[config.mk]
export PLATFORM = ihp-sg13g2
export DESIGN_NAME = qcs_gpio_drv
export DESIGN_NICKNAME = d
export VERILOG_FILES = /design/src/rtl/qcs_gpio_pkg.sv /design/src/rtl/qcs_gpio_drv_timer.sv /design/src/rtl/qcs_gpio_drv.sv
export SDC_FILE = /design/constraint.sdc
export NUM_CORES = 1
export LEC_CHECK = 0
export BUFFER_PORTS_ARGS = -buffer_cell sg13g2_buf_2
export CAP_MARGIN = 20
export CELL_PAD_IN_SITES_DETAIL_PLACEMENT = 0
export CELL_PAD_IN_SITES_GLOBAL_PLACEMENT = 1
export CORE_ASPECT_RATIO = 1.75
export CORE_MARGIN = 22
export CORE_UTILIZATION = 35
export CTS_BUF_LIST = sg13g2_buf_8
export DETAILED_ROUTE_END_ITERATION = 12
export PLACE_DENSITY_LB_ADDON = 0.1
export SLEW_MARGIN = 20
export SYNTH_ARGS = -nofsm -noshare
export SYNTH_HDL_FRONTEND = slang
export SYNTH_SLANG_ARGS = --single-unit
[constraint.sdc]
create_clock -name clk -period 2.9 [get_ports clk]
set_input_delay 0.58 -clock clk [delete_from_list [all_inputs] [get_ports clk]]
set_output_delay 0.58 -clock clk [all_outputs]
set_load 0.03 [all_outputs]
[src/rtl/qcs_gpio_pkg.sv]
`default_nettype none
// ============================================================================
// Module  : qcs_gpio_pkg
// Purpose : Shared types and constants for the GPIO UVC and its driver engine.
//           Holds the driver command opcode and FSM state encodings, the
//           default delay-field width, and the UVC-wide maximum line count.
// Revision: 1.0 - initial release
// ============================================================================
package qcs_gpio_pkg;

  localparam int QCS_GPIO_UVC_MAX_WIDTH = 32;
  localparam int QCS_GPIO_DRV_DLY_W     = 16;

  typedef enum logic [1:0] {
    GPIO_DRV_WRITE = 2'd0,
    GPIO_DRV_SET   = 2'd1,
    GPIO_DRV_CLEAR = 2'd2,
    GPIO_DRV_PULSE = 2'd3
  } gpio_drv_op_e;

  typedef enum logic [1:0] {
    GPIO_DRV_IDLE  = 2'd0,
    GPIO_DRV_WAIT  = 2'd1,
    GPIO_DRV_APPLY = 2'd2,
    GPIO_DRV_HOLD  = 2'd3
  } gpio_drv_state_e;

endpackage : qcs_gpio_pkg
`default_nettype wire

[src/rtl/qcs_gpio_drv_timer.sv]
`default_nettype none
// ============================================================================
// Module  : qcs_gpio_drv_timer
// Purpose : DLY_W-bit down-counter shared by the delay and pulse-hold phases.
// Ports   : clk, rst_n      - clock, synchronous active-low reset
//           load, load_val  - load the counter with load_val
//           expire          - count is 1 (last cycle of the interval), or a
//                             load of 1 is being presented
// Revision: 1.0 - initial release
// ============================================================================
module qcs_gpio_drv_timer #(
  parameter int DLY_W = 16
) (
  input  logic             clk,
  input  logic             rst_n,
  input  logic             load,
  input  logic [DLY_W-1:0] load_val,
  output logic             expire
);

  logic [DLY_W-1:0] r_cnt;

  // Counter parks at zero once spent, so it can never wrap.
  always_ff @(posedge clk) begin
    if (!rst_n) begin
      r_cnt <= '0;
    end else if (load) begin
      r_cnt <= load_val;
    end else if (r_cnt != '0) begin
      r_cnt <= r_cnt - DLY_W'(1);
    end
  end

  assign expire = (r_cnt == DLY_W'(1)) || (load && (load_val == DLY_W'(1)));

endmodule : qcs_gpio_drv_timer
`default_nettype wire

[src/rtl/qcs_gpio_drv.sv]
`default_nettype none
// ============================================================================
// Module  : qcs_gpio_drv
// Purpose : GPIO driver engine. Accepts masked WRITE/SET/CLEAR/PULSE commands
//           over valid/ready, applies them to the registered gpio output after
//           a programmable delay, and returns a one-cycle response carrying
//           the pin state captured at command acceptance.
// Ports   : clk, rst_n                 - clock, synchronous active-low reset
//           cmd_valid / cmd_ready      - command handshake
//           cmd_op/mask/data/delay/len - command payload
//           gpio                       - driven pins (registered)
//           rsp_valid / rsp_prev       - completion pulse, pre-command pins
//           busy                       - command in flight
// Revision: 1.0 - initial release
// ============================================================================
module qcs_gpio_drv
  import qcs_gpio_pkg::*;
#(
  parameter int               WIDTH     = 8,
  parameter int               DLY_W     = QCS_GPIO_DRV_DLY_W,
  parameter logic [WIDTH-1:0] RESET_VAL = '0
) (
  input  logic               clk,
  input  logic               rst_n,
  input  logic               cmd_valid,
  output logic               cmd_ready,
  input  gpio_drv_op_e       cmd_op,
  input  logic [WIDTH-1:0]   cmd_mask,
  input  logic [WIDTH-1:0]   cmd_data,
  input  logic [DLY_W-1:0]   cmd_delay,
  input  logic [DLY_W-1:0]   cmd_len,
  output logic [WIDTH-1:0]   gpio,
  output logic               rsp_valid,
  output logic [WIDTH-1:0]   rsp_prev,
  output logic               busy
);

  generate
    if (WIDTH > QCS_GPIO_UVC_MAX_WIDTH) begin : g_width_check
      $fatal(1, "qcs_gpio_drv: WIDTH exceeds QCS_GPIO_UVC_MAX_WIDTH");
    end
  endgenerate

  gpio_drv_state_e  r_state;
  gpio_drv_op_e     r_op;
  logic [WIDTH-1:0] r_mask;
  logic [WIDTH-1:0] r_data;
  logic [WIDTH-1:0] r_prev;
  logic [DLY_W-1:0] r_len;
  logic [WIDTH-1:0] r_gpio;
  logic             r_ready;
  logic             r_busy;
  logic             r_rsp_valid;
  logic [WIDTH-1:0] r_rsp_prev;

  logic             w_accept;
  logic             w_tmr_load;
  logic [DLY_W-1:0] w_tmr_val;
  logic             w_expire;

  assign w_accept = cmd_valid && r_ready && (r_state == GPIO_DRV_IDLE);

  // One timer serves both phases: the delay is loaded at acceptance, the
  // pulse length (0 promoted to 1) at the APPLY edge of a PULSE.
  assign w_tmr_load = (w_accept && (cmd_delay != '0)) ||
                      ((r_state == GPIO_DRV_APPLY) && (r_op == GPIO_DRV_PULSE));
  assign w_tmr_val  = (r_state == GPIO_DRV_IDLE) ? cmd_delay :
                      ((r_len == '0) ? DLY_W'(1) : r_len);

  qcs_gpio_drv_timer #(
    .DLY_W (DLY_W)
  ) u_timer (
    .clk      (clk),
    .rst_n    (rst_n),
    .load     (w_tmr_load),
    .load_val (w_tmr_val),
    .expire   (w_expire)
  );

  always_ff @(posedge clk) begin
    if (!rst_n) begin
      r_state     <= GPIO_DRV_IDLE;
      r_op        <= GPIO_DRV_WRITE;
      r_mask      <= '0;
      r_data      <= '0;
      r_prev      <= '0;
      r_len       <= '0;
      r_gpio      <= RESET_VAL;
      r_ready     <= 1'b0;
      r_busy      <= 1'b0;
      r_rsp_valid <= 1'b0;
      r_rsp_prev  <= '0;
    end else begin
      r_rsp_valid <= 1'b0;
      case (r_state)
        GPIO_DRV_IDLE: begin
          r_ready <= 1'b1;
          r_busy  <= 1'b0;
          if (w_accept) begin
            r_op    <= cmd_op;
            r_mask  <= cmd_mask;
            r_data  <= cmd_data;
            r_len   <= cmd_len;
            r_prev  <= r_gpio;
            r_ready <= 1'b0;
            r_busy  <= 1'b1;
            r_state <= (cmd_delay == '0) ? GPIO_DRV_APPLY : GPIO_DRV_WAIT;
          end
        end
        GPIO_DRV_WAIT: begin
          if (w_expire) begin
            r_state <= GPIO_DRV_APPLY;
          end
        end
        GPIO_DRV_APPLY: begin
          if (r_op == GPIO_DRV_PULSE) begin
            r_gpio  <= r_gpio | r_mask;
            r_state <= GPIO_DRV_HOLD;
          end else begin
            case (r_op)
              GPIO_DRV_WRITE: r_gpio <= (r_gpio & ~r_mask) | (r_data & r_mask);
              GPIO_DRV_SET:   r_gpio <= r_gpio | r_mask;
              default:        r_gpio <= r_gpio & ~r_mask;
            endcase
            r_rsp_valid <= 1'b1;
            r_rsp_prev  <= r_prev;
            r_ready     <= 1'b1;
            r_busy      <= 1'b0;
            r_state     <= GPIO_DRV_IDLE;
          end
        end
        default: begin
          // HOLD: restore masked bits from the captured pre-command state,
          // so bits that were already 1 stay 1.
          if (w_expire) begin
            r_gpio      <= (r_gpio & ~r_mask) | (r_prev & r_mask);
            r_rsp_valid <= 1'b1;
            r_rsp_prev  <= r_prev;
            r_ready     <= 1'b1;
            r_busy      <= 1'b0;
            r_state     <= GPIO_DRV_IDLE;
          end
        end
      endcase
    end
  end

  assign cmd_ready = r_ready;
  assign busy      = r_busy;
  assign gpio      = r_gpio;
  assign rsp_valid = r_rsp_valid;
  assign rsp_prev  = r_rsp_prev;

endmodule : qcs_gpio_drv
`default_nettype wire

[ihp-sg13g2_excerpts/config.mk]
# Excerpt of ihp-sg13g2/config.mk
# A value set with ?= is a default, which the design's own settings replace.
export DONT_USE_CELLS += \
sg13g2_lgcp_1 \
sg13g2_sighold \
sg13g2_slgcp_1 \
sg13g2_dfrbp_2
export IO_PLACER_V ?= Metal2
export IO_PLACER_H ?= Metal3
export CORE_MARGIN ?= 17.5
export PLACE_DENSITY ?= 0.65
export MIN_ROUTING_LAYER    ?= Metal2
export MAX_ROUTING_LAYER    ?= Metal5
[ihp-sg13g2_excerpts/tech.lef]
# Excerpt of ihp-sg13g2/lef/sg13g2_tech.lef
LAYER Metal2
  TYPE ROUTING ;
  DIRECTION VERTICAL ;
  PITCH 0.48 ;
  WIDTH 0.20 ;
END Metal2
LAYER Metal3
  TYPE ROUTING ;
  DIRECTION HORIZONTAL ;
  PITCH 0.42 ;
  WIDTH 0.20 ;
END Metal3
LAYER Metal4
  TYPE ROUTING ;
  DIRECTION VERTICAL ;
  PITCH 0.48 ;
  WIDTH 0.20 ;
END Metal4
LAYER Metal5
  TYPE ROUTING ;
  DIRECTION HORIZONTAL ;
  PITCH 0.42 ;
  WIDTH 0.20 ;
END Metal5
# Excerpt of ihp-sg13g2/lef/sg13g2_stdcell.lef
SITE CoreSite
  CLASS CORE ;
  SIZE 0.48 BY 3.78 ;
END CoreSite
[ihp-sg13g2_excerpts/setRC.tcl]
# Excerpt of ihp-sg13g2/setRC.tcl
# Resistance in kohm and capacitance in pF, per um of wire. Final timing uses extracted values instead.
set_layer_rc -layer Metal2 -resistance 2.53519E-03 -capacitance 1.69121E-04
set_layer_rc -layer Metal3 -resistance 1.54329E-03 -capacitance 1.82832E-04
set_layer_rc -layer Metal4 -resistance 6.31424E-04 -capacitance 1.66454E-04
set_layer_rc -layer Metal5 -resistance 6.84051E-04 -capacitance 8.57431E-05
set_wire_rc -signal -resistance 2.07259E-03 -capacitance 1.73072E-04
set_wire_rc -clock -resistance 2.48603E-03 -capacitance 1.44812E-04
[ihp-sg13g2_excerpts/cells.lib]
/* Parts of the Liberty data used for synthesis and timing (excerpt, values as in the source).
   Cells: for some kinds of gate, the type with the most instances after synthesis (run 1). Some
   cells of the worst setup path after layout (run 1) are included. Some of that path's arcs have
   their delay table, with only the index points near the path's slews and loads. Other cells,
   attributes and tables are omitted. */
/* ihp-sg13g2/lib/sg13g2_stdcell_typ_1p20V_25C.lib */
library (sg13g2_stdcell_typ_1p20V_25C) {
  delay_model : table_lookup;
  capacitive_load_unit (1,pf);
  leakage_power_unit : "1pW";
  time_unit : "1ns";
  voltage_unit : "1V";
  nom_temperature : 25;
  nom_voltage : 1.2;
  operating_conditions (sg13g2_stdcell_typ_1p20V_25C) {
    process : 1;
    temperature : 25;
    voltage : 1.2;
  }
  lu_table_template (TIMING_DELAY_7x7ds1) {
    variable_1 : input_net_transition;
    variable_2 : total_output_net_capacitance;
  }
  cell (sg13g2_a21oi_1) {
    area : 9.072;
    cell_leakage_power : 114.477;
    pin (Y) {
      direction : "output";
      function : "!((A1*A2)+B1)";
      max_capacitance : 0.3;
    }
    pin (A1) {
      direction : "input";
      capacitance : 0.00301392;
    }
    pin (A2) {
      direction : "input";
      capacitance : 0.00304949;
    }
    pin (B1) {
      direction : "input";
      capacitance : 0.00287829;
    }
  }
  cell (sg13g2_a21oi_2) {
    area : 14.5152;
    pin (Y) {
      direction : "output";
      function : "!((A1*A2)+B1)";
      max_capacitance : 0.6;
      timing () {
        related_pin : "A2";
        timing_sense : negative_unate;
        timing_type : combinational;
        cell_rise (TIMING_DELAY_7x7ds1) {
          index_1 ("0.174, 0.3294");
          index_2 ("0.001, 0.0468, 0.078");
          values ( \
            "0.0945351, 0.246691, 0.338073", \
            "0.115043, 0.29586, 0.39299" \
          );
        }
      }
    }
    pin (A1) {
      direction : "input";
      capacitance : 0.00581304;
    }
    pin (A2) {
      direction : "input";
      capacitance : 0.00608028;
    }
    pin (B1) {
      direction : "input";
      capacitance : 0.00564011;
    }
  }
  cell (sg13g2_buf_1) {
    area : 7.2576;
    pin (X) {
      direction : "output";
      function : "A";
      max_capacitance : 0.3;
      timing () {
        related_pin : "A";
        timing_sense : positive_unate;
        timing_type : combinational;
        cell_rise (TIMING_DELAY_7x7ds1) {
          index_1 ("0.0966, 0.174, 0.3294");
          index_2 ("0.0234, 0.039");
          values ( \
            "0.149228, 0.192875", \
            "0.170779, 0.214343", \
            "0.202704, 0.246186" \
          );
        }
      }
    }
    pin (A) {
      direction : "input";
      capacitance : 0.00226339;
    }
  }
  cell (sg13g2_dfrbpq_1) {
    area : 48.9888;
    cell_leakage_power : 510.516;
    pin (Q) {
      direction : "output";
      function : "IQ";
      max_capacitance : 0.3;
    }
    pin (CLK) {
      direction : "input";
      capacitance : 0.00276968;
    }
    pin (D) {
      direction : "input";
      capacitance : 0.00141962;
    }
    pin (RESET_B) {
      direction : "input";
      capacitance : 0.00508666;
    }
    ff (IQ,IQN) {
      clear : "RESET_B'";
      clocked_on : "CLK";
      next_state : "D";
    }
  }
  cell (sg13g2_nand2_1) {
    area : 7.2576;
    cell_leakage_power : 81.2456;
    pin (Y) {
      direction : "output";
      function : "!(A*B)";
      max_capacitance : 0.3;
    }
    pin (A) {
      direction : "input";
      capacitance : 0.00288593;
    }
    pin (B) {
      direction : "input";
      capacitance : 0.00297812;
    }
  }
  cell (sg13g2_nand4_1) {
    area : 10.8864;
    pin (Y) {
      direction : "output";
      function : "!(A*B*C*D)";
      max_capacitance : 0.3;
      timing () {
        related_pin : "D";
        timing_sense : negative_unate;
        timing_type : combinational;
        cell_fall (TIMING_DELAY_7x7ds1) {
          index_1 ("0.174, 0.3294");
          index_2 ("0.001, 0.0234, 0.039");
          values ( \
            "0.1265, 0.313436, 0.436884", \
            "0.15249, 0.354015, 0.480567" \
          );
        }
      }
    }
    pin (A) {
      direction : "input";
      capacitance : 0.00287103;
    }
    pin (B) {
      direction : "input";
      capacitance : 0.00301034;
    }
    pin (C) {
      direction : "input";
      capacitance : 0.00302907;
    }
    pin (D) {
      direction : "input";
      capacitance : 0.00299934;
    }
  }
  cell (sg13g2_nor4_1) {
    area : 10.8864;
    pin (Y) {
      direction : "output";
      function : "!(A+B+C+D)";
      max_capacitance : 0.3;
      timing () {
        related_pin : "A";
        timing_sense : negative_unate;
        timing_type : combinational;
        cell_rise (TIMING_DELAY_7x7ds1) {
          index_1 ("0.0186, 0.0966");
          index_2 ("0.001, 0.0234");
          values ( \
            "0.11587, 0.382602", \
            "0.141161, 0.408673" \
          );
        }
      }
    }
    pin (A) {
      direction : "input";
      capacitance : 0.00298675;
    }
    pin (B) {
      direction : "input";
      capacitance : 0.003003;
    }
    pin (C) {
      direction : "input";
      capacitance : 0.00297233;
    }
    pin (D) {
      direction : "input";
      capacitance : 0.00283259;
    }
  }
  cell (sg13g2_o21ai_1) {
    area : 9.072;
    cell_leakage_power : 126.64;
    pin (Y) {
      direction : "output";
      function : "!((A1+A2)*B1)";
      max_capacitance : 0.3;
    }
    pin (A1) {
      direction : "input";
      capacitance : 0.00337155;
    }
    pin (A2) {
      direction : "input";
      capacitance : 0.0033406;
    }
    pin (B1) {
      direction : "input";
      capacitance : 0.00320963;
    }
  }
}
After elaboration in Yosys (flattened, before gate mapping)

Cells that the tools add are included.

Logic and storage cells: 81
Output and inout bits: 19
Register bits: 79
Input bits: 53

Bitwise gates (word level): 9
Equal/unequal tests: 9
Add/sub/neg operators: 1
Reductions and logical operators: 22
Multiplexer cells: 28

Operators with widths:

| kind                                                                  | number |
|---|---|
| 16-bit 2-to-1 mux                                                     | 4 |
| 8-bit one-hot mux with 2 select lines                                 | 3 |
| 16-bit by 1-bit == test with 1-bit output (second input constant)     | 2 |
| 16-bit zero test                                                      | 2 |
| 8-bit 2-to-1 mux                                                      | 4 |
| 16-bit nonzero test                                                   | 2 |
| 8-bit AND                                                             | 3 |
| 8-bit bitwise OR                                                      | 3 |
| 16-bit by 1-bit subtractor with 16-bit output (second input constant) | 1 |
| 2-bit 2-to-1 mux                                                      | 5 |
| 3-bit AND reduction                                                   | 3 |
| 1-bit 2-to-1 mux                                                      | 8 |
| 8-bit inverter                                                        | 1 |
| 1-bit one-hot mux with 3 select lines                                 | 2 |
| 2-bit one-hot mux with 3 select lines                                 | 1 |
| 1-bit logical AND                                                     | 5 |
| 2-bit by 1-bit == test with 1-bit output (second input constant)      | 2 |
| 2-bit == test (second input constant)                                 | 2 |
| 2-bit zero test                                                       | 2 |
| 2-bit != test (second input constant)                                 | 2 |
| 2-bit AND reduction                                                   | 2 |
| 2-bit nonzero test                                                    | 2 |
| 3-bit nonzero test                                                    | 1 |
| 1-bit logical OR                                                      | 2 |
| 4 further kinds                                                       | 5 |

Logic depth before layout (Yosys ltp)

Gate-level depths: netlist (run 1).

Depth in word-level cells: 8
Mapped depth: 9
Gate-level depth less buffers: 5

Cells and area by module

A second synthesis (run 1) with hierarchy kept.

Cells, all modules: 473
Area, all modules: 7685.7 um2

Modules (own cells, without submodules):

| module             | instances | seq. area each (um2) | area an instance (um2) | cells each |
|---|---|---|---|---|
| qcs_gpio_drv       | 1         | 3086.3               | 5829.6                 | 350 |
| qcs_gpio_drv_timer | 1         | 783.8                | 1856.1                 | 123 |

Worst setup path before layout (run 1)

OpenSTA, ideal clock, no wires.

Kind: input port to flip-flop
From: input port cmd_delay[9]
To: register u_timer.r_cnt[0]
Slack: 1424 ps
Arrival time: 1349 ps
Setup time: 127 ps
Path buffers: 1
Cell stages on the path: 6
Data required time: 2773 ps
Cell sequence: nor4_1 nand4_1 a21oi_2 buf_2 nand4_1 o21ai_1

Cells in the longest elaborated chain, start to end: 4
Elaborated cells on any way between the ends: 5
Classes of those cells: 1 x mux; 4 x reduce/logical

Ends and longest elaborated chain:

| element                                                 | RTL line                 | text |
|---|---|---|
| start: declaration                                      | qcs_gpio_drv.sv:30       | `input logic [DLY_W-1:0] cmd_delay,` |
| 16-bit nonzero test *                                   | qcs_gpio_drv.sv:65       | `assign w_tmr_load = (w_accept && (cmd_delay != '0)) \|\|` |
| 1-bit logical AND *                                     | qcs_gpio_drv.sv:65       |  |
| 1-bit logical OR *                                      | qcs_gpio_drv.sv:65       |  |
| 16-bit 2-to-1 mux or 2-bit nonzero test (tied branches) | --                       |  |
| end signal: assignment                                  | qcs_gpio_drv_timer.sv:28 | `r_cnt <= load_val;` |
| end signal: assignment                                  | qcs_gpio_drv_timer.sv:30 | `r_cnt <= r_cnt - DLY_W'(1);` |
| end: declaration                                        | qcs_gpio_drv_timer.sv:21 | `logic [DLY_W-1:0] r_cnt;` |

Every way passes the cells marked *; elsewhere a longest branch is shown, timed or not.
A chain may end at the register's enable or synchronous reset.

Worst setup path in the final report (run 1)

From: input port cmd_delay[9]
To: register u_timer.r_cnt[14]

The elaborated chain is that of the path after synthesis.

Use of the excerpt's cells after synthesis (run 1)

Instances and area:

| cell type        | number | area (um2) |
|---|---|---|
| a21oi_1          | 94     | 852.8 |
| dfrbpq_1         | 79     | 3870.1 |
| nand2_1          | 52     | 377.4 |
| o21ai_1          | 28     | 254.0 |
| buf_1            | 23     | 166.9 |
| nand4_1          | 12     | 130.6 |
| nor4_1           | 9      | 98.0 |
| a21oi_2          | 2      | 29.0 |
| other types (23) | 171    | 1897.9 |
| total            | 470    | 7676.7 |

Worst setup path after layout (run 1), arc by arc

With extracted wires. A load is pins plus wire; the timer also models wire resistance, so a delay can differ from the table's value at that load.

Kind: input port to flip-flop
Arrival at the input port: 0.5800 ns

Arc by arc:

| cell type | pins    | edge in and out | input wire delay (ns) | input slew (ns) | fanout | load (pF) | arc delay (ns) | arrival at the output (ns) |
|---|---|---|---|---|---|---|---|---|
| buf_2     | A to X  | fall to fall    | 0.0001                | 0.0001          | 2      | 0.0096    | 0.0640         | 0.6440 |
| nor4_1    | A to Y  | fall to rise    | 0.0000                | 0.0267          | 1      | 0.0134    | 0.2663         | 0.9103 |
| nand4_1   | D to Y  | rise to fall    | 0.0004                | 0.2724          | 3      | 0.0145    | 0.2610         | 1.1717 |
| a21oi_2   | A2 to Y | fall to rise    | 0.0001                | 0.1994          | 6      | 0.0234    | 0.1746         | 1.3465 |
| buf_1     | A to X  | rise to rise    | 0.0002                | 0.1325          | 8      | 0.0337    | 0.1878         | 1.5344 |
| buf_1     | A to X  | rise to rise    | 0.0005                | 0.1433          | 7      | 0.0286    | 0.1767         | 1.7117 |
| o21ai_1   | A1 to Y | rise to fall    | 0.0002                | 0.1229          | 1      | 0.0038    | 0.0923         | 1.8042 |
| a21oi_1   | B1 to Y | fall to rise    | 0.0000                | 0.0559          | 1      | 0.0019    | 0.0630         | 1.8671 |

Arrival time: 1.8672 ns
Data required time: 3.0053 ns
Slack: 1.1382 ns

==> results of run 1 <==
==> metrics by stage <==
stage	power (mW)	setup slack, ps	utilization, %
final	2.96	1140	42.6
after global routing	3.11	1010	42.6
after CTS	2.99	1150	42.6
after detailed placement	2.27	907	40.8
after global placement	2.27	974	40.8
after floorplan	2.16	1420	-
==> where the power goes <==
group	internal [mW]	switching, mW
sequential	1.64	0.0756
clock	0.427	0.280
combinational	0.240	0.305
total	2.30	0.661
==> area by class of cell <==
| type | instances | area (um^2) |
|---|---|---|
| clock buffers | 17 | 401 |
| clock inverters | 1 | 5.44 |
| inverters | 7 | 38.1 |
| fillers | 1401 | 12400 |
| multi-input cells | 345 | 3370 |
| tie cells | 79 | 573 |
| repair buffers | 112 | 942 |
| flip-flops and latches | 79 | 3870 |
==> routing by layer <==
metal / up-vias / track usage, % / routed length [um]
Metal1: 1952 / - / -
Metal2: 1529 / 15.6 / 9040
Metal3: 14 / 9.32 / 6830
Metal4: 0 / 0 / 101
Metal5: - / 0 / 0
==> Yosys cell counts, types with 6 or more instances <==
cell	n
buf_8	6
and2_1	19
nand4_1	12
inv_1	7
nor3_1	12
nand2_1	52
dfrbpq_1	79
nor2_1	18
mux2_1	22
a21oi_1	94
nor4_1	9
buf_1	23
o21ai_1	28
nand2b_1	47
buf_2	8
==> layout by cell type (no fill, tap or decap), drive strengths merged, types with 8 or more instances in the layout <==
cell type,Yosys,layout
a21oi,96,96
and2,19,19
buf,38,129
dfrbpq,79,79
inv,7,8
mux2,22,22
nand2,52,52
nand2b,47,47
nand4,12,12
nor2,19,19
nor3,12,12
nor4,14,14
o21ai,28,28
tiehi,1,79
==> worst max-delay path: stages <==
cell,delay [ps]
buf_2,60
nor4_1,270
nand4_1,260
a21oi_2,170
buf_1,190
buf_1,180
o21ai_1,90
a21oi_1,60
==> cell families (layout without fill, tap and decap cells) <==
| kind of cell | count (synthesis) | after routing | synth area share (%) |
|---|---|---|---|
| compound gates | 126 | 126 | 15.2 |
| xor+xnor | 1 | 1 | 0.189 |
| buf+inv | 45 | 137 | 5.65 |
| flops | 79 | 79 | 50.4 |
| mux | 22 | 22 | 5.20 |
| other cells | 1 | 79 | 0.0945 |
| simple gates | 196 | 196 | 23.3 |
==> worst max-delay path by stage <==
stage                       from                end  slack (ps)  cells after the start
floorplan           cmd_delay[9]   u_timer.r_cnt[0]        1420                      6
detailed placement  cmd_delay[9]  u_timer.r_cnt[12]         910                      8
finish              cmd_delay[9]  u_timer.r_cnt[14]        1140                      8
global route        cmd_delay[9]  u_timer.r_cnt[14]        1010                      8
CTS                 cmd_delay[9]  u_timer.r_cnt[12]        1150                      8
global placement    cmd_delay[9]  u_timer.r_cnt[14]         970                      8
==> sequential cells by signal (all words and copies together) (netlist names), 2 cells and up <==
register	count
r_state	2
r_len	16
r_op	2
gpio	8
r_data	8
r_mask	8
u_timer.r_cnt	16
rsp_prev	8
r_prev	8
==> results.sh, run 1 <==
export IMPL_cp_arrival_ps=1870
export IMPL_synth_flop_cell="dfrbpq_1"
export IMPL_die_area_um2=37400
export IMPL_antennaDiodeCount=0
export IMPL_cp_end_kind="flop"
export IMPL_synthCells=470
export IMPL_drt_antenna_violating_nets=0
export IMPL_taps=0
export IMPL_cts_tree="done"
export IMPL_synth_seq_cells=79
export IMPL_hold_start="r_data[1]"
export IMPL_tightest_slew_ps=305
export IMPL_drv_cap=0
export IMPL_num_rows=51
export IMPL_instances_no_fill=640
export IMPL_period_minus_slack_ps=1760
export IMPL_viasPerCell=5.46
export IMPL_grt_overflow_total=0
export IMPL_synth_top_area_share_pct=50.4
export IMPL_dp_cells=622
export IMPL_wire_per_inst_um=25.0
export IMPL_pin_count=72
export IMPL_grt_pass1_wl_um=24800
export IMPL_place_area_um2=8790
export IMPL_holdPathStages=2
export IMPL_yosysUniqueCellTypes=31
export IMPL_setup_tns_ps=0
export IMPL_drt_total_wl_um=16000
export IMPL_cts_hold_buf=0
export IMPL_antenna_found_initial=0
export IMPL_finalSetupViolations=0
export IMPL_die_x_um=156
export IMPL_drive_gt1_share_pct=15.2
export IMPL_drv_fanout=1
export IMPL_core_area_um2=21600
export IMPL_cts_buffer_depth=2
export IMPL_cp_max_fo=8
export IMPL_fp_dieH_um=240
export IMPL_ctsHtreeMaxLevel=4
export IMPL_yosys_area_top_type="dfrbpq_1"
export IMPL_rsz0062_at_grt="no"
export IMPL_syn_cell_area_um2=7680
export IMPL_max_vdd_ir_drop_v=0.0151
export IMPL_yosys_warnings=1
export IMPL_r2r_end="rsp_prev[2]"
export IMPL_clk_pin_slew_worst_paths_ps=30
export IMPL_grtUsageTotal_pct=6.05
export IMPL_worstSetupPathType="in2reg"
export IMPL_hold_class="reg2reg"
export IMPL_drc=0
export IMPL_area_growth_pct=19.8
export IMPL_final_max_slew_viol_count=0
export IMPL_ctsRootBufferMaster="buf_8"
export IMPL_whs_ps=304
export IMPL_max_clock_freq_ghz=0.568
export IMPL_syn_avg_cell_area_um2=16.3
export IMPL_dr_total_vias=3495
export IMPL_initial_core_util_pct=35.6
export IMPL_drt_iter0_markers=148
export IMPL_hpwl_um=12900
export IMPL_fin_skew_ps=2.35
export IMPL_cts_buffers=17
export IMPL_synth_seq_area_share_pct=50.4
export IMPL_insertion_delay_ps=230
export IMPL_final_nets=694
export IMPL_r2r_setup_slack_ps=1320
export IMPL_grt_pass1_vias=3788
export IMPL_fin_crit_sh_pct=60.8
export IMPL_required_ps=3010
export IMPL_numPortBuffers=71
export IMPL_power_density_nw_per_um2=322
export IMPL_cp_start_kind="input port"
export IMPL_gp_congestion=0.510
export IMPL_status="complete, but fails checks"
export IMPL_rr_worst_depth=5
export IMPL_final_area_um2=9200
export IMPL_postCtsSetupBuffers=0
export IMPL_drt_pass1_iterations=4
export IMPL_r2r_start="u_timer.r_cnt[12]"
export IMPL_ctsResizeCount=0
export IMPL_power_leakage_nw=798
export IMPL_violations="max-fanout violations"
export IMPL_cts_sinks=79
export IMPL_synthTopCellsByArea="dfrbpq_1 50%, a21oi_1 11%, nand2b_1 5.6%"
export IMPL_hold_viol=0
export IMPL_min_to="r_data[1]"
export IMPL_relSlewSlack_pct=87.9
export IMPL_grt_start_max_net_pins=17
No activity file was read; power rests on OpenSTA's default activity.
==> run 2: changes to the inputs <==
clock period = 1.55 ns   (was 2.9 ns; I/O delays follow)
==> run 2 against run 1 <==
  * The flow still finishes with violations (max-fanout violations)
  * Clock power increased by 88%
  * Core utilization grew 0.50 points
  * Final cell count up 1.7%
  * Via count grew 1.7%
  * Setup slack worse by 950 ps
  * Sequential cell count is the same
  * Non-clock buffer count rose by 11
  * Global-route usage rose by 0.18 points
  * Critical path depth decreased by 3
  * Die area unchanged
  * Total power rose by 89%
  * Largest cell class unchanged
  * Largest power group unchanged
  * Highest routed layer unchanged
==> results.sh, run 2 (synthesis gave the netlist of run 1 again) <==
export IMPL_status="complete, but fails checks"
export IMPL_violations="max-fanout violations"
export IMPL_insertion_delay_ps=230
export IMPL_startpoint="u_timer.r_cnt[8]"
export IMPL_cp_start_kind="flop"
export IMPL_final_nets=705
export IMPL_drc=0
export IMPL_mostFrequentLayoutCells="94 x a21oi_1, 79 x dfrbpq_1, 79 x tiehi, 74 x buf_2, 52 x nand2_1"
export IMPL_multi_input_area_um2=3370
export IMPL_postCtsSetupBuffers=0
export IMPL_tightest_slew_ps=324
export IMPL_hpwl_um=13200
export IMPL_hold_start="cmd_mask[4]"
export IMPL_num_rows=51
export IMPL_antennaDiodeCount=0
export IMPL_max_vdd_ir_drop_v=0.00566
export IMPL_drt_total_wl_um=16300
export IMPL_antenna_found_initial=0
export IMPL_taps=0
export IMPL_fp_dieH_um=240
export IMPL_grt_overflow_total=0
export IMPL_fin_crit_sh_pct=88.2
export IMPL_top_regs="r_len (16), u_timer.r_cnt (16)"
export IMPL_drive_gt1_share_pct=15.7
export IMPL_total_power_mw=5.61
export IMPL_finalSetupViolations=0
export IMPL_fin_skew_ps=5.32
export IMPL_cts_tree="done"
export IMPL_clk_pin_slew_worst_paths_ps=30
export IMPL_cp_max_fo=8
export IMPL_hold_class="in2reg"
export IMPL_grt_pass1_vias=3770
export IMPL_numPortBuffers=71
export IMPL_cp_end_kind="flop"
export IMPL_ctsHtreeMaxLevel=4
export IMPL_max_clock_freq_ghz=0.732
export IMPL_drt_iter0_markers=167
export IMPL_grtUsageTotal_pct=6.23
export IMPL_r2r_start="u_timer.r_cnt[8]"
export IMPL_grt_pass1_wl_um=25400
export IMPL_grt_start_max_net_pins=17
export IMPL_cts_buffer_depth=2
export IMPL_cp_arrival_ps=1470
export IMPL_ctsRootBufferMaster="buf_8"
export IMPL_dr_total_vias=3554
export IMPL_n_fill_cell=1377
export IMPL_power_density_nw_per_um2=603
export IMPL_seq_area_um2=3870
export IMPL_drt_pass1_iterations=4
export IMPL_viasPerCell=5.46
export IMPL_core_area_um2=21600
export IMPL_initial_core_util_pct=35.6
export IMPL_cts_buffers=17
export IMPL_drv_cap=0
export IMPL_die_x_um=156
export IMPL_rsz0062_at_grt="no"
export IMPL_worstSetupPathType="reg2reg"
export IMPL_period_minus_slack_ps=1370
export IMPL_cts_sinks=79
export IMPL_ctsResizeCount=0
export IMPL_die_area_um2=37400
export IMPL_drt_antenna_violating_nets=0
export IMPL_relSlewSlack_pct=87.1
export IMPL_hold_viol=0
export IMPL_cts_hold_buf=0
export IMPL_required_ps=1660
export IMPL_gp_congestion=0.516
export IMPL_setup_tns_ps=0
export IMPL_power_leakage_nw=795
export IMPL_wire_per_inst_um=25.0
export IMPL_layout_commonest_cell="a21oi_1"
export IMPL_area_growth_pct=21.2
export IMPL_final_max_slew_viol_count=0
export IMPL_pin_count=72
export IMPL_drv_fanout=1
==> run 2: cell types whose count changed in the layout (fill, tap and decap cells not counted), sizes merged <==
cell / previous run / this run
buf: 129 / 140
==> run 2: final cells by class <==
cell class                 instances  area share [%]
clock buffer                      17            4.31
clock inverter                     1          0.0585
sequential                        79            41.6
timing repair buffer             123            11.3
multi-input combinational        345            36.2
inverter                           7           0.410
tie                               79            6.16
==> run 2: layer usage <==
layer	routed length, um	track usage, %
Metal2	9160	16.4
Metal3	6890	9.29
Metal4	242	0
Metal5	0	0
==> run 2: stage by stage <==
stage,hold slack [ps],area [um^2],utilization (%),cells,setup WS [ps]
floorplan,283,8240,-,548,305
CTS,229,9300,43.2,651,179
global route,224,9300,43.2,651,47.2
detailed placement,299,8900,41.3,633,1.80
global placement,297,8900,41.3,633,28.4
finish,248,9300,43.2,651,184
==> run 2: power breakdown <==
group	switching, mW	total, mW	internal [mW]
sequential	0.142	3.20	3.06
clock	0.531	1.33	0.799
combinational	0.598	1.08	0.480
total	1.27	5.61	4.34
==> run 2: worst paths after layout <==
| check | cells after the start | to | slack [ps] |
|---|---|---|---|
| min reg2reg | 2 | r_data[7] | 310 |
| max | 5 | rsp_prev[0] | 180 |
| min | 3 | r_mask[4] | 250 |
| max reg2reg | 5 | rsp_prev[0] | 180 |
==> run 2: worst max-delay path, stage by stage, from the launching register on <==
cell,delay (ps)
dfrbpq_1,220
nor4_2,240
and3_1,240
a21oi_2,100
nor2_2,220
mux2_1,220
==> run 3: changes to the inputs <==
BUFFER_PORTS_ARGS = -buffer_cell sg13g2_buf_4   (was -buffer_cell sg13g2_buf_2)
RECOVER_POWER = 25   (was not set)
SLEW_MARGIN = not set   (was 20)
==> run 3 against run 2 <==
  * The flow still finishes with violations (max-fanout violations)
  * Final cell count is 0.46% higher
  * Fmax up 1.7%
  * Global-route usage down 0.17 points
  * First-iteration DRC count decreased by 26%
  * Cell area grew 3.7%
  * Sequential share of layout area shrank 1.5 points
  * Sequential cell count unchanged
  * Clock power about the same
  * Clock-buffer cell count did not move
  * Register-to-register slack improved by 20 ps
  * Largest power group unchanged
==> results.sh, run 3 (synthesis gave the netlist of run 1 again) <==
export IMPL_holdPathStages=3
export IMPL_fin_crit_sh_pct=86.7
export IMPL_antennaDiodeCount=0
export IMPL_cts_tree="done"
export IMPL_grt_overflow_total=0
export IMPL_violations="max-fanout violations"
export IMPL_grt_use_metal2_pct=15.7
export IMPL_cp_arrival_ps=1450
export IMPL_max_vdd_ir_drop_v=0.00981
export IMPL_rsz0062_at_grt="no"
export IMPL_num_rows=51
export IMPL_final_max_slew_viol_count=0
export IMPL_die_area_um2=37400
export IMPL_die_x_um=156
export IMPL_final_util_pct=44.7
export IMPL_setup_tns_ps=0
export IMPL_ctsHtreeMaxLevel=4
export IMPL_cts_hold_buf=0
export IMPL_grt_busiest_layer="Metal2"
export IMPL_postCtsSetupBuffers=0
export IMPL_wire_per_inst_um=24.6
export IMPL_insertion_delay_ps=230
export IMPL_required_ps=1650
export IMPL_drc=0
export IMPL_ctsResizeCount=0
export IMPL_n_fill_cell=1352
export IMPL_pin_count=72
export IMPL_cts_buffers=17
export IMPL_grtUsageTotal_pct=6.06
export IMPL_grt_pass1_wl_um=24800
export IMPL_fin_skew_ps=3.47
export IMPL_gp_congestion=0.512
export IMPL_period_minus_slack_ps=1340
export IMPL_grt_pass1_vias=3740
export IMPL_hold_viol=0
export IMPL_layout_commonest_cell="a21oi_1"
export IMPL_tightest_slew_ps=300
export IMPL_taps=0
export IMPL_hold_class="in2reg"
export IMPL_power_density_nw_per_um2=586
export IMPL_cts_buffer_depth=2
export IMPL_instances_no_fill=654
export IMPL_cp_end_kind="flop"
export IMPL_final_area_um2=9650
export IMPL_clk_pin_slew_worst_paths_ps=30
export IMPL_final_nets=708
export IMPL_cp_start_kind="flop"
export IMPL_initial_core_util_pct=35.6
export IMPL_relSlewSlack_pct=88.1
export IMPL_drv_cap=0
export IMPL_finalSetupViolations=0
export IMPL_drt_iter0_markers=123
export IMPL_power_leakage_nw=782
export IMPL_clkPwrFrac_pct=23.5
export IMPL_worstSetupPathType="reg2reg"
export IMPL_place_area_um2=9390
export IMPL_grt_start_max_net_pins=17
export IMPL_total_power_mw=5.66
export IMPL_max_clock_freq_ghz=0.744
export IMPL_dr_total_vias=3558
export IMPL_area_growth_pct=25.6
export IMPL_viasPerCell=5.44
export IMPL_fp_dieH_um=240
export IMPL_grt_use_metal4_pct=0
export IMPL_mostFrequentLayoutCells="94 x a21oi_1, 79 x dfrbpq_1, 79 x tiehi, 62 x buf_1, 53 x buf_4"
export IMPL_drt_pass1_iterations=4
export IMPL_drv_fanout=1
export IMPL_drive_gt1_share_pct=13.8
export IMPL_cts_sinks=79
export IMPL_top_regs="r_len (16), u_timer.r_cnt (16)"
export IMPL_switching_power_mw=1.26
export IMPL_drt_antenna_violating_nets=0
export IMPL_grt_use_metal3_pct=9.25
export IMPL_antenna_found_initial=0
export IMPL_p_comb_share_pct=19.9
export IMPL_status="complete, but fails checks"
export IMPL_core_area_um2=21600
export IMPL_dp_cells=636
export IMPL_numPortBuffers=71
export IMPL_p_int_mw=4.39
export IMPL_sw_frac_of_total_pct=22.3
export IMPL_ctsRootBufferMaster="buf_8"
export IMPL_hpwl_um=13300
export IMPL_p_seq_share_pct=56.6
export IMPL_cp_max_fo=8
export IMPL_rr_worst_depth=7
export IMPL_drt_total_wl_um=16100
## run 3: worst paths after layout
kind          startpoint        end  slack [ps]
max reg2reg   r_state[1]  r_prev[3]         210
min          cmd_data[1]  r_data[1]         250
max           r_state[1]  r_prev[3]         210
min reg2reg    r_data[2]  r_data[2]         300
## run 3: final cells by class
| cell class | instances | area (um^2) | area share [%] |
|---|---|---|---|
| Clock buffer | 17 | 401 | 4.16 |
| Inverter | 7 | 38.1 | 0.395 |
| Timing Repair Buffer | 126 | 1390 | 14.4 |
| Multi-Input combinational cell | 345 | 3370 | 34.9 |
| Tie cell | 79 | 573 | 5.94 |
| Sequential cell | 79 | 3870 | 40.1 |
| Clock inverter | 1 | 5.44 | 0.0564 |
## run 3: through the flow
step / setup slack, ps / hold WS (ps)
5_1_grt: 94.9 / 222
2_1_floorplan: 305 / 283
6_report: 206 / 250
4_1_cts: 243 / 234
3_3_place_gp: 112 / 293
3_5_place_dp: 42.3 / 295
## run 3: layer usage
layer,vias up,routed length (um)
Metal5,-,0
Metal4,0,171
Metal3,29,6880
Metal2,1547,9060
Metal1,1982,-
## run 3: power groups by stage
stage / Combinational, mW / Clock [mW] / Sequential (mW)
after floorplan: 0.853 / 0 / 3.19
after global placement: 1.13 / 0 / 3.22
after detailed placement: 1.14 / 0 / 3.23
after CTS: 1.14 / 1.37 / 3.20
after global routing: 1.25 / 1.44 / 3.22
final: 1.12 / 1.33 / 3.20
## run 3: critical path, stage by stage (launching register included)
cell and delay [ps]:
dfrbpq_1 230, nor2_1 120, and3_1 260, buf_8 140
buf_1 170, buf_2 160, nand2b_1 80, a21oi_1 60
